`src/rtl/mul_feeder.sv`:
```
`default_nettype none
// +--------------------------------------------------------------------------+
// | mul_feeder: queues operand pairs and sequences them onto a shared bus    |
// | for a multi-cycle multiplier, with a bounded wait and timeout abort.     |
// | Rev 1.0                                                                  |
// +--------------------------------------------------------------------------+
module mul_feeder #(
  parameter int W     = 16,
  parameter int DEPTH = 2,
  parameter int TMO   = 255
) (
  input  logic         clk,
  input  logic         rst_n,
  input  logic         in_valid,
  output logic         in_ready,
  input  logic [W-1:0] in_a,
  input  logic [W-1:0] in_b,
  output logic         mul_start,
  output logic [W-1:0] mul_data,
  input  logic         mul_done,
  input  logic [W-1:0] mul_prod,
  output logic         out_valid,
  input  logic         out_ready,
  output logic [W-1:0] out_prod,
  output logic         out_err
);

  localparam int                c_ptr_w    = $clog2(DEPTH);
  localparam int                c_cnt_w    = $clog2(DEPTH + 1);
  localparam logic [c_ptr_w-1:0] c_ptr_last = c_ptr_w'(DEPTH - 1);
  localparam logic [c_ptr_w-1:0] c_ptr_one  = c_ptr_w'(1);
  localparam logic [c_cnt_w-1:0] c_cnt_full = c_cnt_w'(DEPTH);
  localparam logic [c_cnt_w-1:0] c_cnt_one  = c_cnt_w'(1);
  localparam logic [15:0]        c_tmo_last = 16'(TMO - 1);

  typedef enum logic [2:0] {
    IDLE = 3'd0,
    LDA  = 3'd1,
    LDB  = 3'd2,
    WAIT = 3'd3,
    OUT  = 3'd4
  } state_t;

  state_t r_state;
  state_t w_state_nxt;

  logic [W-1:0]       r_fifo_a [DEPTH];
  logic [W-1:0]       r_fifo_b [DEPTH];
  logic [c_ptr_w-1:0] r_wr_ptr;
  logic [c_ptr_w-1:0] r_rd_ptr;
  logic [c_cnt_w-1:0] r_count;
  logic [W-1:0]       r_a;
  logic [W-1:0]       r_b;
  logic [15:0]        r_wait_cnt;
  logic [W-1:0]       r_out_prod;
  logic               r_out_err;

  logic w_empty;
  logic w_push;
  logic w_pop;
  logic w_tmo_hit;

  // in_ready looks only at the registered count, so a pop never frees a slot
  // for a push in the same cycle.
  assign in_ready  = (r_count != c_cnt_full);
  assign w_empty   = (r_count == '0);
  assign w_push    = in_valid && in_ready;
  assign w_pop     = (r_state == IDLE) && !w_empty;
  assign w_tmo_hit = (r_wait_cnt == c_tmo_last);
  assign out_prod  = r_out_prod;
  assign out_err   = r_out_err;

  always_ff @(posedge clk) begin
    if (w_push) begin
      r_fifo_a[r_wr_ptr] <= in_a;
      r_fifo_b[r_wr_ptr] <= in_b;
    end
  end

  always_ff @(posedge clk or negedge rst_n) begin
    if (!rst_n) begin
      r_wr_ptr <= '0;
      r_rd_ptr <= '0;
      r_count  <= '0;
    end else begin
      if (w_push) begin
        r_wr_ptr <= (r_wr_ptr == c_ptr_last) ? '0 : r_wr_ptr + c_ptr_one;
      end
      if (w_pop) begin
        r_rd_ptr <= (r_rd_ptr == c_ptr_last) ? '0 : r_rd_ptr + c_ptr_one;
      end
      case ({w_push, w_pop})
        2'b10:   r_count <= r_count + c_cnt_one;
        2'b01:   r_count <= r_count - c_cnt_one;
        default: r_count <= r_count;
      endcase
    end
  end

  always_ff @(posedge clk or negedge rst_n) begin
    if (!rst_n) begin
      r_state <= IDLE;
    end else begin
      r_state <= w_state_nxt;
    end
  end

  always_comb begin
    w_state_nxt = r_state;
    mul_start   = 1'b0;
    mul_data    = '0;
    out_valid   = 1'b0;
    case (r_state)
      IDLE: begin
        if (!w_empty) w_state_nxt = LDA;
      end
      LDA: begin
        mul_start   = 1'b1;
        mul_data    = r_a;
        w_state_nxt = LDB;
      end
      LDB: begin
        mul_data    = r_b;
        w_state_nxt = WAIT;
      end
      WAIT: begin
        mul_data = r_b;
        if (mul_done || w_tmo_hit) w_state_nxt = OUT;
      end
      OUT: begin
        out_valid = 1'b1;
        if (out_ready) w_state_nxt = IDLE;
      end
      default: w_state_nxt = IDLE;
    endcase
  end

  // The wait counter leaves WAIT no later than TMO, so 16 bits never wrap.
  always_ff @(posedge clk or negedge rst_n) begin
    if (!rst_n) begin
      r_a        <= '0;
      r_b        <= '0;
      r_wait_cnt <= '0;
      r_out_prod <= '0;
      r_out_err  <= 1'b0;
    end else begin
      if (w_pop) begin
        r_a <= r_fifo_a[r_rd_ptr];
        r_b <= r_fifo_b[r_rd_ptr];
      end
      if (r_state == LDB) begin
        r_wait_cnt <= '0;
      end else if (r_state == WAIT) begin
        r_wait_cnt <= r_wait_cnt + 16'd1;
        if (mul_done) begin
          r_out_prod <= mul_prod;
          r_out_err  <= 1'b0;
        end else if (w_tmo_hit) begin
          r_out_prod <= '0;
          r_out_err  <= 1'b1;
        end
      end
    end
  end

endmodule
`default_nettype wire

```
`config.mk`:
```
export PLATFORM = asap7
export DESIGN_NAME = mul_feeder
export DESIGN_NICKNAME = d
export VERILOG_FILES = /design/src/rtl/mul_feeder.sv
export SDC_FILE = /design/constraint.sdc
export NUM_CORES = 1
export LEC_CHECK = 0
export BUFFER_PORTS_ARGS = -buffer_cell BUFx2_ASAP7_75t_R
export CELL_PAD_IN_SITES_DETAIL_PLACEMENT = 1
export CELL_PAD_IN_SITES_GLOBAL_PLACEMENT = 2
export CORE_MARGIN = 0.75
export CORE_UTILIZATION = 43
export CORNER = TC
export CTS_BUF_LIST = BUFx8_ASAP7_75t_R
export CTS_CLUSTER_DIAMETER = 20
export DETAILED_ROUTE_END_ITERATION = 6
export GPL_TIMING_DRIVEN = 0
export PLACE_DENSITY_LB_ADDON = 0.1
export SETUP_SLACK_MARGIN = 10.0
export SLEW_MARGIN = 15
export SYNTH_ARGS = -nofsm -noshare
export SYNTH_HDL_FRONTEND = slang
export SYNTH_SLANG_ARGS = --single-unit
```
`constraint.sdc`:
```
# times in ps, capacitances in fF
create_clock -name clk -period 701 [get_ports clk]
set_input_delay 140.2 -clock clk [delete_from_list [all_inputs] [get_ports clk]]
set_output_delay 140.2 -clock clk [all_outputs]
set_load 2 [all_outputs]
```
* After elaboration in Yosys (flattened, before gate mapping)
Memories as Yosys holds them, arrays and structs flattened. A register that Yosys moved wholly into a read port is not among the register bits. Cells that the tools add are included.
Word-level totals: register bits after elaboration 40, bits in writable memories 64, input port bits 53, output and inout bits 36, word-level logic and storage cells 58, memories kept 2
Cells by class: add/subtract/negate cells 5, equal/unequal tests 11, muxes and demuxes 18, bitwise logic cells 1, reduce and logical (&&, ||, !) cells 14
Memories:
- r_fifo_a | words 2, width 16, rd ports 1, clocked after memory_dff 1, write ports 1, RTL line 47 | logic [W-1:0] r_fifo_a [DEPTH];
- r_fifo_b | words 2, width 16, rd ports 1, clocked after memory_dff 1, write ports 1, RTL line 48 | logic [W-1:0] r_fifo_b [DEPTH];
Operators by type and width (count):
- 16-bit 2-to-1 mux | 4
- 16-bit one-hot mux with 2 select lines | 1
- 16-bit by 1-bit adder with 16-bit output (second input constant) | 1
- 16-bit by 8-bit == test with 1-bit output (second input constant) | 1
- 3-bit one-hot mux with 5 select lines | 1
- 3-bit 2-to-1 mux | 3
- 1-bit 2-to-1 mux | 8
- 2-bit != test (second input constant) | 4
- 3-bit by 2-bit == test with 1-bit output (second input constant) | 2
- 3-bit AND reduction | 2
- 2-bit nonzero test | 3
- 2-bit one-hot mux with 2 select lines | 1
- 3-bit by 1-bit == test with 1-bit output (second input constant) | 1
- 3-bit == test (second input constant) | 1
- 1-bit logical NOT | 3
- 3-bit logical NOT | 1
- 1-bit adder (second input constant) | 2
- 2-bit by 1-bit adder with 2-bit output (second input constant) | 1
- 2-bit by 1-bit == test with 1-bit output (second input constant) | 1
- 2-bit == test (second input constant) | 1
- 1-bit logical AND | 2
- 2-bit logical NOT | 1
- 2-bit OR reduction | 1
- 2-bit by 1-bit subtractor with 2-bit output (second input constant) | 1
- other kinds (2) | 2

* Depth between registers and ports, before layout
Gate-level depths: netlist (run 1).
depth after elaboration 5, gate-level depth with buffers 6

* Worst setup path after synthesis (run 1)
OpenSTA, ideal clock, no wires.
kind reg-to-output, from register r_state[1], to output mul_data[10], data arrival time 210.2 ps, required time 560.8 ps, setup slack 350.6 ps, stages on the path, launching flop included 6, path through DFFASRHQNx1 > INVx1 > OR3x1 > INVx1 > BUFx2 > AO32x1
Between the ends: cells in the longest elaborated chain, start to end 3, elaborated cells on any way between the ends 5, classes of those cells 3 x eq/ne; 1 x mux; 1 x reduce/logical
Ends and longest elaborated chain:
- start: declaration | RTL line 44 | state_t r_state;
- start signal: assignment | RTL line 104 | r_state <= w_state_nxt;
- 3-bit by 2-bit == test with 1-bit output | RTL line 113 | case (r_state)
- 2-bit OR reduction (no line)
- 16-bit one-hot mux with 2 select lines * | RTL line 113
- end: declaration | RTL line 19 | output logic [W-1:0] mul_data,
Mark *: on every way between the ends. The rest lies on a longest branch, timed or not.

* Worst setup path after layout (run 1)
from register r_state[1], to output mul_data[4]
Same word-level chain as after synthesis.

==> key figures, run 1 <==
Setup path
  • CP Launch Point: r_state[1]$_DFFE_PN0P_
  • Worst-path fanout max: 10
  • Startpoint types: register
  • R2r startpoint: r_state[1]$_DFFE_PN0P_
  • Crit path arrival time: around 320 ps
  • WS Path Type: reg2out
  • Crit. End Element: primary output
  • RR Endpoint: r_wait_cnt[1]$_DFFE_PN0P_
  • R2r setup slk: ~430 ps
  • Worst EP required: about 560 ps
  • R2R cell count: 5

Detailed routing
  • Vias per cell: 6.73
  • Wire per inst: just over 2 µm
  • Drt drc: 0
  • Vias: between 6000 and 7000
  • 1st-pass router iterations: 4
  • Antenna-violating nets left: 0
  • DR iter-0 viols: 170
  • WL final: slightly below 2000 µm

Logic synthesis
  • Asr flop ratio synth: 52.9%
  • Post-synth top area cell: DFFASRHQNx1
  • Synth Register Bits: roughly 140
  • Syn Area/Cell: about 0.14 µm²
  • Post-synth cell types: 36
  • Post-synth top cells: AO21x1 (114), INVx1 (96), DFFASRHQNx1 (72)
  • Post-synth top flop: DFFASRHQNx1
  • Sequential cell area fraction in the yosys report: between 50% and 60%
  • Top post-synthesis cells by area: DFFASRHQNx1 (30%), DFFHQNx1 (21%), AO21x1 (11%)
  • Share of the synthesized area in the top cell type: a little under a third
  • Count leader, synth: AO21x1
  • Synth Cell Area: 89.7 µm²
  • Synth warn: 1
  • Post-Synthesis Cells: about 640

Timing
  • Hold Vio Cnt, Final: 0
  • Unrepaired setup endpoints after global routing: no
  • Final setup margin: 237 ps
  • Fmax: approximately 2.2 GHz
  • Final number of max-transition violations: 0
  • Setup TNS: 0 ps
  • Worst slew margin: about three quarters
  • Finish-stage setup viols: 0
  • Final period util: 66.2%
  • Worst Skew: around 5.4 ps
  • Period minus WS final: ~460 ps
  • Worst slew pin tran: ~79 ps

Worst hold path
  • Hold path cells: 1
  • Hold Path Sink: out_err$_DFFE_PN0P_
  • Hold path start: out_err$_DFFE_PN0P_
  • Min-Delay Path Class: reg2reg

Final layout
  • Final net count: 872
  • Final Non-Filler Cells: roughly 940
  • Area growth from synthesis to layout: 20.4%
  • Final core utilization: between 50% and 60%
  • Ant. Diodes: 0
  • Share of layout cells above drive strength 1: between 20% and 30%

Pwr
  • Pleak: approximately 80 nW
  • P per Cell Area: roughly 11000 nW/µm²
  • Peak supply drop: between 2000 and 2500 µV

Die
  • # IOs: 89
  • Initial core utilization: a little over two fifths
  • CORE AREA: roughly 210 µm²
  • Die X: 15.9 µm
  • Number of core rows: 53
  • Chip height: roughly 16 µm
  • Die area: roughly 250 µm²

Clock tree
  • Root buf cell: BUFx8
  • CTS hold repair buffers: 0
  • Clk buf depth: 2
  • Postcts setup bufs: 0
  • Cts bufs inserted: 17
  • CTS HTree Levels: 4
  • Worst-skew pair later-pin latency: roughly 64 ps
  • Clock sink total: between 100 and 150
  • CTS tree: done
  • Quantity of gates resized following cts: 0
  • Clock Pin Slew Worst Setup and Hold Paths: 17 ps

Place
  • Port buffer count: about 90
  • Dpl ws: around 310 ps
  • Hpwl dp: around 1400 µm
  • Placed insts: 906
  • RePlAce Congestion: about 0.55

GRT
  • GRT Util Overall: under 10%
  • Grt total ovfl: 0
  • Number of global-route vias before repair: approximately 6000
  • First-pass GRT wire length: 3040 µm
  • Largest net degree at the start of global routing: 35

Flow run
  • Max-Cap Viols: 0

Outcome
  • Outcome: finished, final reports clean
layout make-up:
type	instances	area [µm²]
clock buffer	17	2.97
clock inverter	15	2.08
tap	106	3.09
buffer	39	3.22
fill	1419	98.4
multi-input combinational	366	36.2
timing repair buffer	90	7.01
sequential	136	46.0
inverter	97	4.26
tie	72	3.15
worst max-delay path by stage:
stage,endpoint,slack (ps),depth (start not counted)
after floorplan,mul_data[10],351,5
after global placement,mul_data[12],312,6
after detailed placement,mul_data[4],309,6
after CTS,mul_data[4],239,6
after global routing,mul_data[4],227,6
final,mul_data[4],237,6
cell families (layout without fill, tap and decap cells):
kind of cell	Yosys count	after routing	share of synthesized area, %
AO/OA/AOI/OAI	208	208	23.7
AND/OR/NAND/NOR	152	152	15.7
flip-flops	136	136	51.2
buffers and inverters	136	258	8.34
XOR/XNOR	6	6	1.07
other	1	72	0.0488
per-layer routing:
| layer | up-vias | track usage (%) | wire length [µm] |
|---|---|---|---|
| M3 | 252 | 20.1 | 971 |
| M4 | 56 | 2.76 | 126 |
| M7 | - | 0 | 0 |
| M2 | 3568 | 21.4 | 782 |
| M5 | 0 | 2.37 | 46 |
| M6 | 0 | 0 | 0 |
| M1 | 2436 | - | - |
cell usage in the layout (no fill, tap or decap), drive strengths merged, types with 3 or more instances in the layout:
cell type and n:
BUF 146, AO21 122, INV 109, DFFASRHQN 72
TIEHI 72, NOR2 71, DFFHQN 64, NAND2 41
OA211 38, AO32 17, AO22 16, AND3 7
AND2 7, AND5 7, OAI21 6, OR4 6
OR3 5, XNOR2 5, OA21 4, AOI21 3
AND4 3, CKINVDC 3
metrics by stage:
step / area (µm²) / power [mW] / hold slack, ps
after global routing: 108 / 1.18 / 63.9
after CTS: 108 / 1.14 / 62.0
final: 108 / 1.14 / 62.1
after detailed placement: 103 / 0.948 / 62.2
after floorplan: 92.8 / 0.848 / 59.6
after global placement: 102 / 0.940 / 61.4
critical path, stage by stage (launching register included):
cell	delay, ps
DFFASRHQNx1	79
INVx1	24
OR3x1	33
INVx1	27
BUFx2	39
AO32x1	34
BUFx2	25
flip-flops by register name, summed over array words and instances, names as in the netlist:
register	count
r_rd_ptr	1
r_fifo_b	32
r_count	2
r_state	3
r_b	16
r_a	16
r_wr_ptr	1
out_prod	16
out_err	1
r_fifo_a	32
r_wait_cnt	16
report_power, final:
part	switching [mW]	internal, mW
Combinational	0.253	0.237
Sequential	0.0640	0.387
Clock	0.103	0.0947
Total	0.420	0.719
No activity file was read; power rests on OpenSTA's default activity.
==> inputs of run 2 (changes only) <==
CORE_UTILIZATION = 40   (was 43)
clock period = 430 ps   (was 701 ps; I/O delays follow)
==> key figures, run 2 (same netlist as run 1, synthesis figures left out) <==
Outcome
  • Outcome: finished, final reports clean

Timing
  • Setup TNS: 0 ps
  • Worst slew margin: 62.6%
  • Period minus WS final: a little over 400 ps
  • Worst slew pin tran: between 100 and 150 ps
  • Finish-stage setup viols: 0
  • Fmax: 2.47 GHz
  • Final number of max-transition violations: 0
  • Hold Vio Cnt, Final: 0
  • Unrepaired setup endpoints after global routing: no
  • Final period util: between 90% and 100%
  • Worst Skew: ~5.1 ps

Place
  • Hpwl dp: roughly 1400 µm
  • Placed insts: slightly above 900
  • RePlAce Congestion: around 0.53
  • Port buffer count: 88

Setup path
  • Worst EP required: between 300 and 400 ps
  • Crit. End Element: primary output
  • Buf/Inv on CP: 5
  • CP Depth: 7
  • Startpoint types: register
  • RR Endpoint: out_prod[13]$_DFFE_PN0P_
  • Worst path slowest cell: DFFASRHQNx1
  • Crit path arrival time: approximately 320 ps
  • Crit-path max cell delay: approximately 58 ps
  • Crit path top cell by count: BUFx2
  • R2R cell count: 5
  • WS Path Type: reg2out
  • R2r startpoint: r_state[0]$_DFFE_PN0P_
  • Worst-path fanout max: 10
  • R2r setup slk: around 160 ps
  • Worst-path cell chain: BUFx4f -> INVx2 -> OR3x1 -> INVx1 -> BUFx2 -> AO32x1 -> BUFx2
  • Family with the most delay on the worst path: buffers and inverters
  • CP endpoint: mul_data[5]
  • CP Launch Point: r_state[2]$_DFFE_PN0P_

Die
  • Die area: about 270 µm²
  • Chip height: about 16 µm
  • CORE AREA: ~220 µm²
  • Number of core rows: 55
  • Die X: roughly 16 µm
  • Initial core utilization: about two fifths
  • # IOs: a little under 90

Detailed routing
  • 1st-pass router iterations: 3
  • Vias per cell: 6.72
  • Wire per inst: about 2.1 µm
  • DR iter-0 viols: roughly 130
  • WL final: ~2000 µm
  • Drt drc: 0
  • Vias: about 6300
  • Antenna-violating nets left: 0

Clock tree
  • Worst-skew pair later-pin latency: around 63 ps
  • Root buf cell: BUFx8
  • Quantity of gates resized following cts: 0
  • Cts bufs inserted: 17
  • CTS hold repair buffers: 0
  • CTS tree: done
  • CTS HTree Levels: 4
  • Clock sink total: about 140
  • Clk buf depth: 2
  • Clock Pin Slew Worst Setup and Hold Paths: around 18 ps

Final layout
  • Largest regs: r_fifo_a: 32 flops, r_fifo_b: 32 flops
  • Ant. Diodes: 0
  • Share of layout cells above drive strength 1: around 28%
  • Area growth from synthesis to layout: 19.6%
  • Final Non-Filler Cells: around 940
  • Most frequent cells in the layout: BUFx2 (114), AO21x1 (114), INVx1 (98), DFFASRHQNx1 (72), TIEHIx1 (72)
  • Final net count: 872

GRT
  • Grt total ovfl: 0
  • GRT Util Overall: a little under a tenth
  • Number of global-route vias before repair: between 6000 and 7000
  • First-pass GRT wire length: ~3000 µm
  • Largest net degree at the start of global routing: 39

Pwr
  • Peak supply drop: just under 4000 µV
  • P per Cell Area: approximately 17000 nW/µm²
  • Pleak: ~77 nW

Worst hold path
  • Min-Delay Path Class: in2async

Flow run
  • Max-Cap Viols: 0
-- run 2: worst min-delay path by stage --
stage	cells after the start	end	slack (ps)	startpoint
after floorplan	1	out_err$_DFFE_PN0P_	60	out_err$_DFFE_PN0P_
after global placement	1	out_err$_DFFE_PN0P_	61	out_err$_DFFE_PN0P_
after detailed placement	1	out_err$_DFFE_PN0P_	62	out_err$_DFFE_PN0P_
after CTS	1	r_wait_cnt[9]$_DFFE_PN0P_	36	rst_n
after global routing	1	r_wait_cnt[9]$_DFFE_PN0P_	33	rst_n
final	1	r_wait_cnt[10]$_DFFE_PN0P_	34	rst_n
-- run 2: layout make-up --
class | instances | area [µm²]
Buffer | 39 | 3.22
Inverter | 97 | 4.26
Tie cell | 72 | 3.15
Clock inverter | 13 | 1.01
Clock buffer | 19 | 3.32
Fill cell | 1482 | 115
Multi-Input combinational cell | 366 | 36.2
Timing Repair Buffer | 90 | 6.95
Tap cell | 110 | 3.21
Sequential cell | 136 | 46.0
-- run 2: what timing repair did --
| action | in CTS | in global routing |
|---|---|---|
| endpoints found under the hold margin | 0 | 0 |
| setup buffers | 0 | 1 |
| endpoints found under the setup margin | 0 | 4 |
-- run 2: layer usage --
metal | up-vias | share of wire [%] | wire, µm | GRT usage, %
M1 | 2436 | - | - | -
M2 | 3587 | 40 | 797 | 20.5
M3 | 259 | 50 | 991 | 18.9
M4 | 46 | 7.1 | 139 | 2.75
M5 | 0 | 2.1 | 42 | 2.02
M6 | 0 | 0 | 0 | 0
M7 | - | 0 | 0 | 0
-- run 2: worst register-to-register path, stage delays in order (launching register included) --
cell         delay, ps
DFFASRHQNx1         83
NOR2x1              42
AND3x1              48
BUFx2               39
AO22x1              27
AO21x2              17
-- run 2: metrics by stage --
step / worst slack, ps / hold WS [ps] / area (µm²) / util, % / total power, mW
after floorplan: 134 / 59.6 / 92.8 / - / 1.38
after global placement: 91.9 / 61.3 / 102 / 46.1 / 1.54
final: 25.5 / 33.6 / 107 / 48.3 / 1.85
after CTS: 18.8 / 35.8 / 107 / 48.3 / 1.86
after detailed placement: 88.2 / 62.4 / 103 / 46.3 / 1.55
after global routing: 11.5 / 32.6 / 107 / 48.3 / 1.92
-- run 2: power breakdown --
part / internal [mW] / leakage [nW] / total (mW) / switching [mW]
combinational: 0.388 / 44.8 / 0.803 / 0.415
clock: 0.162 / 5.64 / 0.311 / 0.150
sequential: 0.631 / 26.9 / 0.734 / 0.103
==> inputs of run 3 (changes only) <==
SETUP_SLACK_MARGIN = 40.0   (was 10.0)
==> key figures, run 3 (same netlist as run 1, synthesis figures left out) <==
GRT
  • Grt total ovfl: 0
  • Largest net degree at the start of global routing: 39
  • First-pass GRT wire length: between 3000 and 4000 µm
  • Number of global-route vias before repair: about 6200
  • GRT Util Overall: 9.07%

Final layout
  • Final Non-Filler Cells: 944
  • Ant. Diodes: 0
  • Final net count: a little under 900
  • Final Cell Area: between 100 and 150 µm²
  • Share of layout cells above drive strength 1: roughly 28%
  • Final core utilization: between 40 and 50%
  • Most frequent cells in the layout: AO21x1 (114), BUFx2 (113), INVx1 (97), DFFASRHQNx1 (72), TIEHIx1 (72)
  • Fill cells: around 1500
  • Commonest non-fill, non-tap cell in the layout: AO21x1
  • Area growth from synthesis to layout: 19.9%
  • Largest regs: r_fifo_a: 32 flops, r_fifo_b: 32 flops

Place
  • RePlAce Congestion: 0.532
  • Area post-placement: 103 µm²
  • Hpwl dp: 1430 µm
  • Placed insts: about 900
  • Port buffer count: 88
  • Dpl ws: roughly 88 ps

Setup path
  • Worst-path fanout max: 10
  • R2r startpoint: r_state[0]$_DFFE_PN0P_
  • WS Path Type: reg2out
  • Worst EP required: roughly 340 ps
  • Worst-path cell chain: BUFx4f -> INVx2 -> OR3x1 -> INVx2 -> BUFx4f -> AO32x1 -> BUFx2
  • Crit-path max cell delay: slightly below 60 ps
  • Startpoint types: register
  • Worst path slowest cell: DFFASRHQNx1
  • Crit. End Element: primary output
  • Crit path arrival time: a little under 300 ps
  • Family with the most delay on the worst path: buffers and inverters
  • CP Launch Point: r_state[2]$_DFFE_PN0P_
  • Buf/Inv on CP: 5

Pwr
  • Sw Share: 36.1%
  • Sequential Power Share: roughly two fifths
  • Clk pwr share: 16.8%
  • Gate power share: a little over two fifths
  • Internal power: between 1 and 1.5 mW
  • Pleak: between 70 and 80 nW
  • NetSw: roughly 670 µW
  • Peak supply drop: ~4000 µV
  • P per Cell Area: about 17000 nW/µm²
  • Overall power: 1.85 mW

Worst hold path
  • Min-Delay Path Class: in2async

Clock tree
  • Clock sink total: approximately 140
  • Root buf cell: BUFx8
  • CTS hold repair buffers: 0
  • Clk buf depth: 2
  • Clock Pin Slew Worst Setup and Hold Paths: roughly 17 ps
  • CTS HTree Levels: 4
  • Worst-skew pair later-pin latency: roughly 63 ps
  • CTS tree: done
  • Cts bufs inserted: 17

Timing
  • Period minus WS final: approximately 380 ps
  • Worst Skew: slightly below 5 ps
  • Final hold slack: 33.8 ps
  • Unrepaired setup endpoints after global routing: no
  • Finish-stage setup viols: 0
  • Fmax: ~2.7 GHz
  • Worst slew pin tran: around 120 ps
  • Final setup margin: around 54 ps
  • Worst slew margin: 62.6%
  • Final period util: 87.5%
  • Setup TNS: 0 ps
  • Hold Vio Cnt, Final: 0
  • Final number of max-transition violations: 0

Die
  • CORE AREA: around 220 µm²
  • Die X: between 15 and 20 µm
  • Chip height: about 16 µm
  • Number of core rows: 55
  • Die area: about 270 µm²
  • # IOs: just under 90
  • Initial core utilization: about two fifths

Detailed routing
  • DR iter-0 viols: about 160
  • Wire per inst: between 2 and 2.5 µm
  • Vias per cell: approximately 6.7
  • Vias: around 6400
  • 1st-pass router iterations: 4
  • WL final: between 1500 and 2000 µm
  • Drt drc: 0
  • Antenna-violating nets left: 0

Flow run
  • Max-Cap Viols: 0

Outcome
  • Outcome: finished, final reports clean
[run 3: cell count changes in the layout (fill, tap and decap cells not counted)]
cell,before,now
BUFx3,10,12
INVx2,2,3
BUFx4f,1,2
INVx1,98,97
BUFx2,114,113
[run 3: worst reg2reg max path: stages (launching register included)]
cell         delay, ps
DFFASRHQNx1         82
AND3x1              45
AND2x2              36
BUFx2               37
OA211x2             36
AO21x1              18
[run 3: cell type report]
class / count / area [µm²] / share of cell area, %
sequential: 136 / 46.0 / 42.7
multi-input combinational: 366 / 36.2 / 33.7
timing repair buffer: 92 / 7.13 / 6.63
inverter: 97 / 4.27 / 3.97
clock buffer: 19 / 3.32 / 3.09
buffer: 39 / 3.27 / 3.04
tap: 110 / 3.21 / 2.98
tie: 72 / 3.15 / 2.93
clock inverter: 13 / 1.01 / 0.936
[run 3: final timing paths]
kind	end	slack [ps]	cells past startpoint
max	mul_data[5]	54	7
min	r_wait_cnt[10]$_DFFE_PN0P_	34	1
max reg2reg	r_a[4]$_DFFE_PN0P_	156	5
min reg2reg	out_err$_DFFE_PN0P_	61	1
max in group asynchronous	r_b[6]$_DFFE_PN0P_	301	2
min in group clk	r_fifo_a[1][8]$_DFFE_PP_	44	2
[run 3: timing repair]
action | in CTS | in global routing
setup buffers | 1 | 2
pin swaps | 0 | 0
resized for setup | 2 | 1
gates cloned | 0 | 0
endpoints found under the setup margin | 9 | 9
[run 3: power groups by stage]
stage	Clock (mW)	Sequential [mW]	Combinational, mW
after global routing	0.328	0.744	0.855
after global placement	0	0.746	0.790
final	0.311	0.734	0.808
after floorplan	0	0.736	0.646
after CTS	0.317	0.736	0.811
after detailed placement	0	0.748	0.802
[run 3: per-layer routing]
metal	vias to the layer above	global-route usage, %	wire [µm]
M7	-	0	0
M1	2440	-	-
M4	50	2.75	147
M6	0	0	0
M5	0	2.02	42
M2	3597	20.6	794
M3	265	18.9	994
